## src/rtl/config_loader_if.sv

```systemverilog
// Host-side byte stream into the configuration loader: start pulse plus valid/ready data.
interface config_loader_if;
    logic       i_Start;
    logic [7:0] i_Data;
    logic       i_Valid;
    logic       o_Ready;

    // Host drives start and data; the loader answers with ready.
    modport master (
        output i_Start,
        output i_Data,
        output i_Valid,
        input  o_Ready
    );

    modport slave (
        input  i_Start,
        input  i_Data,
        input  i_Valid,
        output o_Ready
    );
endinterface

```

## src/rtl/config_loader.sv

```systemverilog
// Configuration chain loader: takes a byte stream, serialises CHAIN_LENGTH bits onto the
// shift chain with a divided, registered shift clock, then checks a trailing CRC-16-CCITT
// and releases the fabric only when the CRC matches.
module config_loader #(
    parameter int unsigned CHAIN_LENGTH = 80,
    parameter int unsigned CLK_DIV      = 1
) (
    input  logic           i_Clock,
    input  logic           i_Reset_n,
    config_loader_if.slave host,
    output logic           o_ConfigClock,
    output logic           o_ConfigShiftInput,
    input  logic           i_ConfigShiftOutput,
    output logic           o_ConfigActive,
    output logic           o_Done,
    output logic           o_Error
);

    localparam int unsigned BitW = $clog2(CHAIN_LENGTH + 1);
    localparam int unsigned DivW = $clog2(CLK_DIV + 1);

    localparam logic [BitW-1:0] ChainLast = BitW'(CHAIN_LENGTH - 1);
    localparam logic [DivW-1:0] DivLast   = DivW'(CLK_DIV - 1);
    localparam logic [15:0]     CrcInit   = 16'hFFFF;
    localparam logic [15:0]     CrcPoly   = 16'h1021;

    typedef enum logic [2:0] {
        StIdle,
        StLoad,
        StShift,
        StCrcLo,
        StCrcHi,
        StCheck,
        StDone,
        StError
    } state_t;

    state_t          state_q, state_d;
    logic [7:0]      byte_q, byte_d;
    logic [2:0]      bit_idx_q, bit_idx_d;
    logic [BitW-1:0] bit_cnt_q, bit_cnt_d;
    logic [DivW-1:0] div_q, div_d;
    logic            cclk_q, cclk_d;
    logic            sin_q, sin_d;
    logic [15:0]     crc_q, crc_d;
    logic [15:0]     exp_q, exp_d;
    logic            active_q, active_d;
    logic            done_q, done_d;
    logic            error_q, error_d;

    logic [15:0]     crc_step;
    logic [2:0]      bit_idx_inc;
    logic            crc_fb;

    // Readback path is reserved; keep the input visibly consumed.
    logic unused_shift_out;
    assign unused_shift_out = i_ConfigShiftOutput;

    // One serial CRC step over the bit currently presented to the chain.
    always_comb begin
        crc_fb   = crc_q[15] ^ sin_q;
        crc_step = {crc_q[14:0], 1'b0} ^ (crc_fb ? CrcPoly : 16'h0000);
    end

    assign bit_idx_inc = bit_idx_q + 3'd1;

    // State register and all datapath registers.
    always_ff @(posedge i_Clock or negedge i_Reset_n) begin
        if (!i_Reset_n) begin
            state_q   <= StIdle;
            byte_q    <= '0;
            bit_idx_q <= '0;
            bit_cnt_q <= '0;
            div_q     <= '0;
            cclk_q    <= 1'b0;
            sin_q     <= 1'b0;
            crc_q     <= '0;
            exp_q     <= '0;
            active_q  <= 1'b0;
            done_q    <= 1'b0;
            error_q   <= 1'b0;
        end else begin
            state_q   <= state_d;
            byte_q    <= byte_d;
            bit_idx_q <= bit_idx_d;
            bit_cnt_q <= bit_cnt_d;
            div_q     <= div_d;
            cclk_q    <= cclk_d;
            sin_q     <= sin_d;
            crc_q     <= crc_d;
            exp_q     <= exp_d;
            active_q  <= active_d;
            done_q    <= done_d;
            error_q   <= error_d;
        end
    end

    // Next-state and datapath updates; cclk_q doubles as the phase flag (0 = A, 1 = B).
    always_comb begin
        state_d   = state_q;
        byte_d    = byte_q;
        bit_idx_d = bit_idx_q;
        bit_cnt_d = bit_cnt_q;
        div_d     = div_q;
        cclk_d    = 1'b0;
        sin_d     = sin_q;
        crc_d     = crc_q;
        exp_d     = exp_q;
        active_d  = active_q;
        done_d    = done_q;
        error_d   = error_q;

        unique case (state_q)
            StIdle, StDone, StError: begin
                if (host.i_Start) begin
                    state_d   = StLoad;
                    bit_idx_d = '0;
                    bit_cnt_d = '0;
                    div_d     = '0;
                    crc_d     = CrcInit;
                    active_d  = 1'b0;
                    done_d    = 1'b0;
                    error_d   = 1'b0;
                end
            end

            StLoad: begin
                if (host.i_Valid) begin
                    byte_d    = host.i_Data;
                    sin_d     = host.i_Data[0];
                    bit_idx_d = '0;
                    div_d     = '0;
                    state_d   = StShift;
                end
            end

            StShift: begin
                if (!cclk_q) begin
                    // Phase A: data set up, clock low.
                    if (div_q == DivLast) begin
                        div_d  = '0;
                        cclk_d = 1'b1;
                        crc_d  = crc_step;
                    end else begin
                        div_d  = div_q + DivW'(1);
                    end
                end else begin
                    // Phase B: clock high, data held.
                    if (div_q == DivLast) begin
                        div_d     = '0;
                        cclk_d    = 1'b0;
                        bit_cnt_d = bit_cnt_q + BitW'(1);
                        bit_idx_d = bit_idx_inc;
                        if (bit_cnt_q == ChainLast) begin
                            // Any remaining pad bits of this byte are dropped here.
                            state_d = StCrcLo;
                        end else if (bit_idx_q == 3'd7) begin
                            state_d = StLoad;
                        end else begin
                            sin_d = byte_q[bit_idx_inc];
                        end
                    end else begin
                        div_d  = div_q + DivW'(1);
                        cclk_d = 1'b1;
                    end
                end
            end

            StCrcLo: begin
                if (host.i_Valid) begin
                    exp_d[7:0] = host.i_Data;
                    state_d    = StCrcHi;
                end
            end

            StCrcHi: begin
                if (host.i_Valid) begin
                    exp_d[15:8] = host.i_Data;
                    state_d     = StCheck;
                end
            end

            StCheck: begin
                if (crc_q == exp_q) begin
                    state_d  = StDone;
                    active_d = 1'b1;
                    done_d   = 1'b1;
                end else begin
                    state_d  = StError;
                    error_d  = 1'b1;
                end
            end

            default: state_d = StIdle;
        endcase
    end

    // Ready is a pure state decode so it never depends on i_Valid.
    always_comb begin
        host.o_Ready = (state_q == StLoad) || (state_q == StCrcLo) || (state_q == StCrcHi);
    end

    assign o_ConfigClock      = cclk_q;
    assign o_ConfigShiftInput = sin_q;
    assign o_ConfigActive     = active_q;
    assign o_Done             = done_q;
    assign o_Error            = error_q;

endmodule
```

## src/flat_wrapper.sv

```systemverilog
// flat-port wrapper written by rule: the top's interface ports become plain ports
module config_loader_flat 
#(
    parameter int unsigned CHAIN_LENGTH = 80,
    parameter int unsigned CLK_DIV      = 1
)
  (i_Clock, i_Reset_n, o_ConfigClock, o_ConfigShiftInput, i_ConfigShiftOutput, o_ConfigActive, o_Done, o_Error, host_i_Start, host_i_Data, host_i_Valid, host_o_Ready);
  config_loader_if host_i ();
  input  logic i_Clock;
  input  logic i_Reset_n;
  output logic o_ConfigClock;
  output logic o_ConfigShiftInput;
  input  logic i_ConfigShiftOutput;
  output logic o_ConfigActive;
  output logic o_Done;
  output logic o_Error;
  input wire logic [$bits(host_i.i_Start)-1:0] host_i_Start;
  input wire logic [$bits(host_i.i_Data)-1:0] host_i_Data;
  input wire logic [$bits(host_i.i_Valid)-1:0] host_i_Valid;
  output wire logic [$bits(host_i.o_Ready)-1:0] host_o_Ready;
  assign host_i.i_Start = host_i_Start;
  assign host_i.i_Data = host_i_Data;
  assign host_i.i_Valid = host_i_Valid;
  assign host_o_Ready = host_i.o_Ready;
  config_loader #(.CHAIN_LENGTH(CHAIN_LENGTH), .CLK_DIV(CLK_DIV)) u_core (.i_Clock(i_Clock), .i_Reset_n(i_Reset_n), .host(host_i), .o_ConfigClock(o_ConfigClock), .o_ConfigShiftInput(o_ConfigShiftInput), .i_ConfigShiftOutput(i_ConfigShiftOutput), .o_ConfigActive(o_ConfigActive), .o_Done(o_Done), .o_Error(o_Error));
endmodule
```

## config.mk

```make
export PLATFORM = asap7
export DESIGN_NAME = config_loader_flat
export DESIGN_NICKNAME = d
export VERILOG_FILES = /design/src/rtl/config_loader_if.sv /design/src/rtl/config_loader.sv /design/src/flat_wrapper.sv
export SDC_FILE = /design/constraint.sdc
export NUM_CORES = 1
export LEC_CHECK = 0
export ABC_AREA = 1
export CAP_MARGIN = 20
export CORE_ASPECT_RATIO = 1.1
export CORE_MARGIN = 1
export CORE_UTILIZATION = 51
export CORNER = TC
export CTS_CLUSTER_SIZE = 28
export DETAILED_ROUTE_END_ITERATION = 8
export DONT_BUFFER_PORTS = 1
export PLACE_DENSITY = 0.65
export SLEW_MARGIN = 20
export SYNTH_ARGS = -nofsm -noshare
export SYNTH_HDL_FRONTEND = slang
export SYNTH_SLANG_ARGS = --single-unit
```

## constraint.sdc

```tcl
# times in ps, capacitances in fF
create_clock -name i_Clock -period 690 [get_ports i_Clock]
set_input_delay 34.5 -clock i_Clock [delete_from_list [all_inputs] [get_ports i_Clock]]
set_output_delay 34.5 -clock i_Clock [all_outputs]
set_load 2 [all_outputs]
```

==> results of run 1 <==
## worst min-delay path, cell delays in order
cell and delay (ps):
BUFx2 17, AND3x1 16, AO21x1 17
## logic make-up (layout without fill, tap and decap cells)
kind of cell / Yosys count / after routing
AND/OR/NAND/NOR: 108 / 108
AO/OA/AOI/OAI: 74 / 74
flip-flops: 57 / 57
buffers and inverters: 39 / 77
XOR/XNOR: 21 / 21
other: 1 / 57
## power by group through the flow
stage               Sequential, mW  Clock [mW]  Combinational [mW]
global placement             0.173           0               0.218
floorplan                    0.166           0               0.215
detailed placement           0.174           0               0.220
finish                       0.170      0.0774               0.234
global route                 0.173      0.0813               0.247
CTS                          0.171      0.0780               0.233
## area by class of cell
class | instances | share of cell area (%)
inverters | 29 | 2.52
multi-input cells | 203 | 41.1
tie cells | 57 | 4.58
clock buffers | 14 | 2.84
flip-flops and latches | 57 | 39.7
well taps | 72 | 3.86
repair buffers | 32 | 5.09
clock inverters | 2 | 0.322
## metal layers
layer / GRT usage (%) / up-vias
M1: - / 1099
M7: 0 / -
M4: 1.84 / 19
M2: 18.5 / 1606
M3: 13.3 / 111
M5: 2.42 / 0
M6: 0 / 0
## what timing repair did
| item | 4_1_cts | 5_1_grt |
|---|---|---|
| hold buffers | 27 | 3 |
| setup endpoints to repair | 0 | 0 |
| resized for setup | 0 | 0 |
| setup buffers | 0 | 0 |
| hold endpoints to repair | 85 | 13 |
## synthesized netlist by cell type (all sizes together)
library cell,count
OR4,1
INV,29
AOI21,12
NAND2,45
XOR2,21
AO21,14
DFFASRHQN,57
OAI21,10
NOR2,40
AOI22,16
OR2,2
OA21,18
OR3,6
TIEHI,1
OAI22,4
AND2,2
BUF,10
NAND3,6
AND4,1
AND3,5
## sequential cells by signal, indices dropped and copies added (netlist names)
signal,flops
u_core.bit_cnt_q,7
u_core.crc_q,16
u_core.bit_idx_q,3
u_core.o_ConfigClock,1
u_core.state_q,3
u_core.o_Done,1
u_core.exp_q,16
u_core.byte_q,8
u_core.o_Error,1
u_core.o_ConfigShiftInput,1
## stage by stage
stage,worst slack (ps),area (um^2)
6_report,356,54.4
5_1_grt,341,54.4
4_1_cts,356,53.6
3_5_place_dp,360,49.9
3_3_place_gp,361,49.9
2_1_floorplan,404,48.7
## worst paths after layout
| kind | slack (ps) | depth (start not counted) | end | start |
|---|---|---|---|---|
| worst min register to register | 55 | 1 | u_core.bit_cnt_q[6] | u_core.bit_cnt_q[6] |
| worst min-delay path | 7 | 3 | u_core.byte_q[3] | host_i_Valid |
| max in group asynchronous | 623 | 5 | u_core.crc_q[7] | i_Reset_n |
| worst max register to register | 356 | 8 | u_core.o_ConfigShiftInput | u_core.state_q[2] |
| worst max-delay path | 356 | 8 | u_core.o_ConfigShiftInput | u_core.state_q[2] |
| min in group asynchronous | 15 | 4 | u_core.crc_q[15] | i_Reset_n |
==> impl_metrics.ini, run 1 <==
[outcome]
status = complete, no violations

[cells_and_area]
multi_input_area_um2 = 22.4
antennaDiodeCount = 0
finish.utilization_pct = 62.1
layout_common_cells = 57 x DFFASRHQNx1, 57 x TIEHIx1, 40 x NAND2x1, 40 x BUFx2, 36 x NOR2x1
drive_above_1_share_pct = 26.4
final_nets = 402
syn_to_final_growth_pct = 17.5
regArea_um2 = 21.6
fin_cells = 466
fillers = 509

[job]
maxCapViolCount = 0

[routing]
via_per_inst = 6.08
dr_wl_m3_um = 365
top_layer_used = M5
vias = 2835
dr_wl_m4_um = 50
ant_nets = 0
drt_pass1_iterations = 4
drt-m2-wl_um = 324
wl_per_cell_um = 1.62
routed_wl_um = 756
drt_iter0_drc = 57
drc = 0

[clocking]
cts_tree = done
clk_latency_ps = 62
numCtsBuffers = 9
clk_pin_slew_worst_paths_ps = 30
clockBufferDepth = 2
numClockSinks = 57
htreeDepth = 3
clockRootBuffer = BUFx2

[synth]
avgSynthCellArea_um2 = 0.154
synth-seq-cells = 57
synth_fa_ha_area_share_pct = 0
synth_comb_area_leader = simple AND/OR/NAND/NOR gates
synthXorXnorAreaFrac_pct = 7.28
netlist_area_um2 = 46.3
synth_compound_area_share_pct = 18.5
synth_top_area_cell = DFFASRHQNx1
yosys.area.top_type_share_pct = 46.7
synth.area.top_cells = DFFASRHQNx1 47%, NAND2x1 7.6%, XOR2x2 7.3%, NOR2x1 6.8%, AOI22x1 5.0%
seq_area_frac_synth_pct = 46.7
synth_cell_types = 27
yosysWarnings = 1
synthCells = 300
synthSimpleGateAreaFrac_pct = 22.6

[grt]
grt_pass1_vias = 2590
grt_max_degree = 58
grt_usage_pct = 7.31
global_route.overflow_total = 0
grt_pass1_wl_um = 1240

[die]
initial_utilization_pct = 52.8
row_count = 36
die-area_um2 = 133
die_h_um = 12.0
coreArea_um2 = 87.7
io_pins = 19
die_w_um = 11.1

[timing]
finalClockSkew_ps = 6.37
finalMaxSlewViolations = 0
setup_viol = 0
worst_slew_pin_slew_ps = 151
finalCritPeriodShare_pct = 48.4
relSlewSlack_pct = 52.9
period_needed_ps = 334
clock.fmax_mhz = 2990
whs_ps = 7.33
rsz0062_at_grt = no
hold_viol = 0
tns_ps = 0

[pwr]
p_sw_uw = 202
p_int_uw = 280
clkPwrFrac_pct = 16.1
seq_power_share_pct = 35.3
vdd_drop_max_mv = 2.44
power_switching_share_pct = 41.9
power.density_nw_per_um2 = 8840
power_frac_comb_pct = 48.6
p_leak_nw = 34.8
power.total_uw = 481

[placement]
io_buffers = 0
dp.cells = 418
hpwl_um = 530
place.gp.congestion = 0.535

[critical_path]
critPathSlowestCell = DFFASRHQNx1
path_common_cell = NOR2x2
endpoint_kind = flop
crit_chain = INVx4, NOR2x2, NAND2x2, NOR2x2, NOR2x2, OAI21x1, OR2x2, OAI21x1
crit_buf_inv = 1
cpPeakStageDelay_ps = 89
worstPathMaxFanout = 19
cp_top_family = simple AND/OR/NAND/NOR gates
required_ps = 732
worstSetupStartpointType = flop
critPathKind = reg2reg
arrival_ps = 376

[hold_path]
hold_path.class = in2reg
No activity file was read; power rests on OpenSTA's default activity.
==> run 2, diff against run 1 <==
--- a/config.mk
+++ b/config.mk
@@ -5,7 +5,7 @@
 export SDC_FILE = /design/constraint.sdc
 export NUM_CORES = 1
 export LEC_CHECK = 0
-export ABC_AREA = 1
+export ABC_AREA = 0
 export CAP_MARGIN = 20
 export CORE_ASPECT_RATIO = 1.1
 export CORE_MARGIN = 1
==> constraint.sdc (replaced) <==
# times in ps, capacitances in fF
create_clock -name i_Clock -period 320 [get_ports i_Clock]
set_input_delay 16 -clock i_Clock [delete_from_list [all_inputs] [get_ports i_Clock]]
set_output_delay 16 -clock i_Clock [all_outputs]
set_load 2 [all_outputs]
==> impl_metrics.ini, run 2 <==
[die]
coreArea_um2 = 82.2
die_w_um = 10.8
die_h_um = 11.6
io_pins = 19
die-area_um2 = 125
initial_utilization_pct = 52.4
row_count = 35

[cells_and_area]
fillers = 440
antennaDiodeCount = 0
fin_cells = 463
drive_above_1_share_pct = 34.4
finish.utilization_pct = 65.0
multi_input_area_um2 = 19.5
final_nets = 401
syn_to_final_growth_pct = 24.0
final_common_cell = BUFx2
layout_common_cells = 60 x BUFx2, 57 x DFFASRHQNx1, 57 x TIEHIx1
regArea_um2 = 21.6
post-route-cell-area_um2 = 53.4
largestRegisters = u_core.crc_q x16, u_core.exp_q x16, u_core.byte_q x8

[timing]
setup_viol = 0
finalMaxSlewViolations = 0
clock.fmax_mhz = 3290
rsz0062_at_grt = no
finalCritPeriodShare_pct = 95.0
tns_ps = 0
period_needed_ps = 304
fin_ws_ps = 16.1
finalClockSkew_ps = 5.95
whs_ps = 4.13
relSlewSlack_pct = 65.3
worst_slew_pin_slew_ps = 111
hold_viol = 0

[placement]
io_buffers = 0
place_ws_ps = 21.9
place.gp.congestion = 0.546
dp.cells = 395
hpwl_um = 517
place_area_um2 = 47.6

[clocking]
htreeDepth = 3
clockRootBuffer = BUFx2
numCtsBuffers = 9
numClockSinks = 57
clk_pin_slew_worst_paths_ps = 30
clockBufferDepth = 2
postCtsSetupBuffers = 0
postCtsResizedCells = 0
cts_tree = done
clk_latency_ps = 62

[pwr]
vdd_drop_max_mv = 4.20
clkPwrFrac_pct = 14.8
power_frac_comb_pct = 47.3
p_leak_nw = 36.9
power.total_mw = 1.03
p_int_uw = 646
power.density_nw_per_um2 = 19400
power_switching_share_pct = 37.5
p_sw_uw = 388
seq_power_share_pct = 37.9

[routing]
drc = 0
drt_pass1_iterations = 3
vias = 2877
ant_nets = 0
via_per_inst = 6.21
drt_iter0_drc = 74
wl_per_cell_um = 1.68
routed_wl_um = 779

[hold_path]
hold_path.class = in2reg
min-delay-start = host_i_Valid
hold_depth = 4
hold_end = u_core.state_q[2]

[synth]
seq_area_frac_synth_pct = 50.2
synth_common_cells = 57 x DFFASRHQNx1, 28 x AO21x1, 20 x NOR2x1, 20 x XNOR2x2
synthArstFlopShare_pct = 100
yosys.area.top_type_share_pct = 50.2
ys.flop_type = DFFASRHQNx1
synth_most_common_cell = DFFASRHQNx1
synth_top_area_cell = DFFASRHQNx1
avgSynthCellArea_um2 = 0.158
yosysWarnings = 1
synth-seq-cells = 57
synth_cell_types = 25
synth.area.top_cells = DFFASRHQNx1 50%, XNOR2x2 7.5%, AO21x1 5.7%, AOI22x1 5.4%, NOR2x1 4.1%
synthCells = 272
netlist_area_um2 = 43.1

[grt]
grt_max_degree = 58
grt_util_m4_pct = 1.99
grt.busiest_layer = M2
grt_pass1_vias = 2670
use_m2_pct = 18.8
global_route.overflow_total = 0
m3_usage_pct = 16.0
grt_usage_pct = 8.00
grt_pass1_wl_um = 1260

[critical_path]
endpoint_kind = flop
arrival_ps = 348
timing.rr.end = u_core.state_q[1]
worstPathMaxFanout = 5
critPathKind = reg2reg
required_ps = 364
r2r_slack_ps = 16
rr_worst_depth = 6
timing.rr.start = u_core.bit_cnt_q[1]
worstSetupStartpointType = flop

[job]
maxCapViolCount = 0

[outcome]
status = complete, no violations
-- run 2: cell types whose count changed in the layout (fill, tap and decap cells not counted), moves of 9 or more --
cell     previous run  this run
NOR2x1             36        20
BUFx2              40        60
XNOR2x2             0        20
NAND2x1            40        18
BUFx3               0        11
XOR2x2             21         1
AND2x2              2        11
AO21x1             14        28
-- run 2: worst max-delay path, stage by stage, from the launching register on --
cell and delay (ps):
DFFASRHQNx1 72, OR4x1 45, OR4x1 53, AND3x1 24, OR4x2 54, NAND2x1 16
OA21x2 23
-- run 2: cell type report --
class                           count  share of cell area [%]
Clock buffer                       13                    2.46
Tie cell                           57                    4.67
Inverter                           18                    1.47
Clock inverter                      3                   0.464
Timing Repair Buffer               64                    10.1
Sequential cell                    57                    40.5
Tap cell                           70                    3.82
Multi-Input combinational cell    181                    36.6
-- run 2: layer usage --
metal,vias to the layer above,wire [um]
M7,-,0
M2,1623,304
M1,1108,-
M5,0,16
M6,0,0
M3,131,401
M4,15,57
-- run 2: timing repair --
item	CTS	global route
endpoints found under the setup margin	0	0
hold buffers	44	6
endpoints found under the hold margin	89	34
-- run 2: how the worst max path moves through the flow --
stage,cells after the start,endpoint,slack (ps),start
2_1_floorplan,6,u_core.state_q[0],15,u_core.bit_cnt_q[0]
3_3_place_gp,6,u_core.state_q[0],23,u_core.bit_cnt_q[1]
3_5_place_dp,6,u_core.state_q[0],22,u_core.bit_cnt_q[1]
4_1_cts,6,u_core.state_q[1],17,u_core.bit_cnt_q[1]
5_1_grt,6,u_core.state_q[1],11,u_core.bit_cnt_q[1]
6_report,6,u_core.state_q[1],16,u_core.bit_cnt_q[1]
-- run 2: logic make-up after synthesis --
kind of cell	count (synthesis)	share of synthesized area [%]
compound gates	81	20.9
buf+inv	33	4.37
simple gates	79	16.7
flops	57	50.2
xor+xnor	21	7.82
other cells	1	0.102
-- run 2: power groups by stage --
stage / combinational (mW) / clock [mW] / sequential (mW)
6_report: 0.490 / 0.153 / 0.392
3_5_place_dp: 0.434 / 0 / 0.400
2_1_floorplan: 0.401 / 0 / 0.383
5_1_grt: 0.513 / 0.161 / 0.399
4_1_cts: 0.483 / 0.154 / 0.393
3_3_place_gp: 0.424 / 0 / 0.399
==> run 3, diff against run 2 <==
==> constraint.sdc (replaced) <==
# times in ps, capacitances in fF
create_clock -name i_Clock -period 320 [get_ports i_Clock]
set_input_delay 16 -clock i_Clock [delete_from_list [all_inputs] [get_ports i_Clock]]
set_output_delay 16 -clock i_Clock [all_outputs]
set_load 1 [all_outputs]
==> impl_metrics.ini, run 3 (synthesis gave the netlist of run 2 again) <==
[placement]
place.gp.congestion = 0.546
hpwl_um = 518
io_buffers = 0

[timing]
tns_ps = 0
finalMaxSlewViolations = 0
rsz0062_at_grt = no
worst_slew_pin_slew_ps = 101
hold_viol = 0
finalCritPeriodShare_pct = 94.7
period_needed_ps = 303
relSlewSlack_pct = 68.4
finalClockSkew_ps = 5.93
setup_viol = 0
clock.fmax_mhz = 3300

[die]
coreArea_um2 = 82.2
initial_utilization_pct = 52.4
row_count = 35
die_w_um = 10.8
die-area_um2 = 125
io_pins = 19
die_h_um = 11.6

[routing]
wl_per_cell_um = 1.67
dr_wl_m3_um = 396
drt_iter0_drc = 84
drc = 0
vias = 2847
routed_wl_um = 776
dr_wl_m4_um = 61
ant_nets = 0
drt-m2-wl_um = 303
via_per_inst = 6.14
drt_pass1_iterations = 3

[pwr]
power.total_mw = 1.03
power_frac_comb_pct = 47.2
clkPwrFrac_pct = 14.8
p_sw_uw = 383
vdd_drop_max_mv = 4.61
power_switching_share_pct = 37.2
p_leak_nw = 36.7
p_int_uw = 646
power.density_nw_per_um2 = 19300
seq_power_share_pct = 38.1

[grt]
grt_pass1_vias = 2665
grt_usage_pct = 7.93
grt_pass1_wl_um = 1250
global_route.overflow_total = 0
grt_max_degree = 58

[clocking]
numCtsBuffers = 9
clockRootBuffer = BUFx2
clk_pin_slew_worst_paths_ps = 30
numClockSinks = 57
cts_tree = done
postCtsResizedCells = 0
clockBufferDepth = 2
htreeDepth = 3
clk_latency_ps = 61

[critical_path]
cpPeakStageDelay_ps = 72
crit_chain = OR4x1, OR4x1, AND3x1, OR4x2, NAND2x1, OA21x2
required_ps = 363
critPathKind = reg2reg
worstSetupStartpointType = flop
worstPathMaxFanout = 5
endpoint_kind = flop
path_common_cell = OR4x1
critPathSlowestCell = DFFASRHQNx1
arrival_ps = 346

[hold_path]
hold_path.class = in2reg

[job]
maxCapViolCount = 0

[cells_and_area]
antennaDiodeCount = 0
syn_to_final_growth_pct = 23.8
finish.utilization_pct = 64.9
largestRegisters = u_core.crc_q x16, u_core.exp_q x16, u_core.byte_q x8
final_nets = 402
final_common_cell = BUFx2
drive_above_1_share_pct = 34.5
layout_common_cells = 61 x BUFx2, 57 x DFFASRHQNx1, 57 x TIEHIx1

[outcome]
status = complete, no violations
==> run 3: cell type report <==
| cell class | count | area (um^2) |
|---|---|---|
| Clock buffer | 13 | 1.31 |
| Tie cell | 57 | 2.49 |
| Multi-Input combinational cell | 181 | 19.5 |
| Tap cell | 70 | 2.04 |
| Inverter | 18 | 0.787 |
| Fill cell | 452 | 28.9 |
| Timing Repair Buffer | 65 | 5.29 |
| Sequential cell | 57 | 21.6 |
| Clock inverter | 3 | 0.248 |
==> run 3: timing repair <==
action                     CTS  global route
hold endpoints to repair    90            21
hold buffers                44             7
setup buffers                0             0
setup endpoints to repair    0             0
==> run 3: stage by stage <==
stage | instance area [um^2] | setup slack (ps) | hold slack (ps) | cells
6_report | 53.3 | 17.0 | 4.39 | 464
3_3_place_gp | 47.4 | 23.0 | -4.03 | 394
2_1_floorplan | 45.5 | 14.7 | -5.16 | 328
3_5_place_dp | 47.6 | 22.3 | -4.27 | 395
4_1_cts | 52.3 | 17.0 | 0.479 | 455
5_1_grt | 53.3 | 9.53 | 0.203 | 464
==> run 3: worst max-delay path: cells and delay by family (launching register included) <==
family	cells	cell delay, ps
flip-flops	1	72
AND/OR/NAND/NOR	5	190
AO/OA/AOI/OAI	1	23
==> run 3: power by group through the flow <==
stage                     combinational, mW  sequential, mW  clock (mW)
after floorplan                       0.398           0.383           0
after global placement                0.421           0.399           0
after detailed placement              0.431           0.400           0
after CTS                             0.480           0.393       0.153
after global routing                  0.509           0.399       0.160
final                                 0.485           0.392       0.152
==> run 3: final timing paths <==
path / slack [ps] / end / startpoint / depth (start not counted)
worst max-delay path: 17 / u_core.state_q[1] / u_core.bit_cnt_q[1] / 6
worst min register to register: 57 / u_core.o_Error / u_core.o_Error / 1
worst max register to register: 17 / u_core.state_q[1] / u_core.bit_cnt_q[1] / 6
max in group asynchronous: 247 / u_core.state_q[1] / i_Reset_n / 6
min in group asynchronous: 13 / u_core.crc_q[5] / i_Reset_n / 5
worst min-delay path: 4 / u_core.o_ConfigShiftInput / host_i_Valid / 5
==> run 3: per-layer routing <==
layer	vias up	part of all wire, %	track usage (%)
M5	0	1.7	2.00
M2	1613	39	18.6
M3	111	51	15.7
M7	-	0	0
M1	1110	-	-
M6	0	0	0
M4	13	7.9	2.68
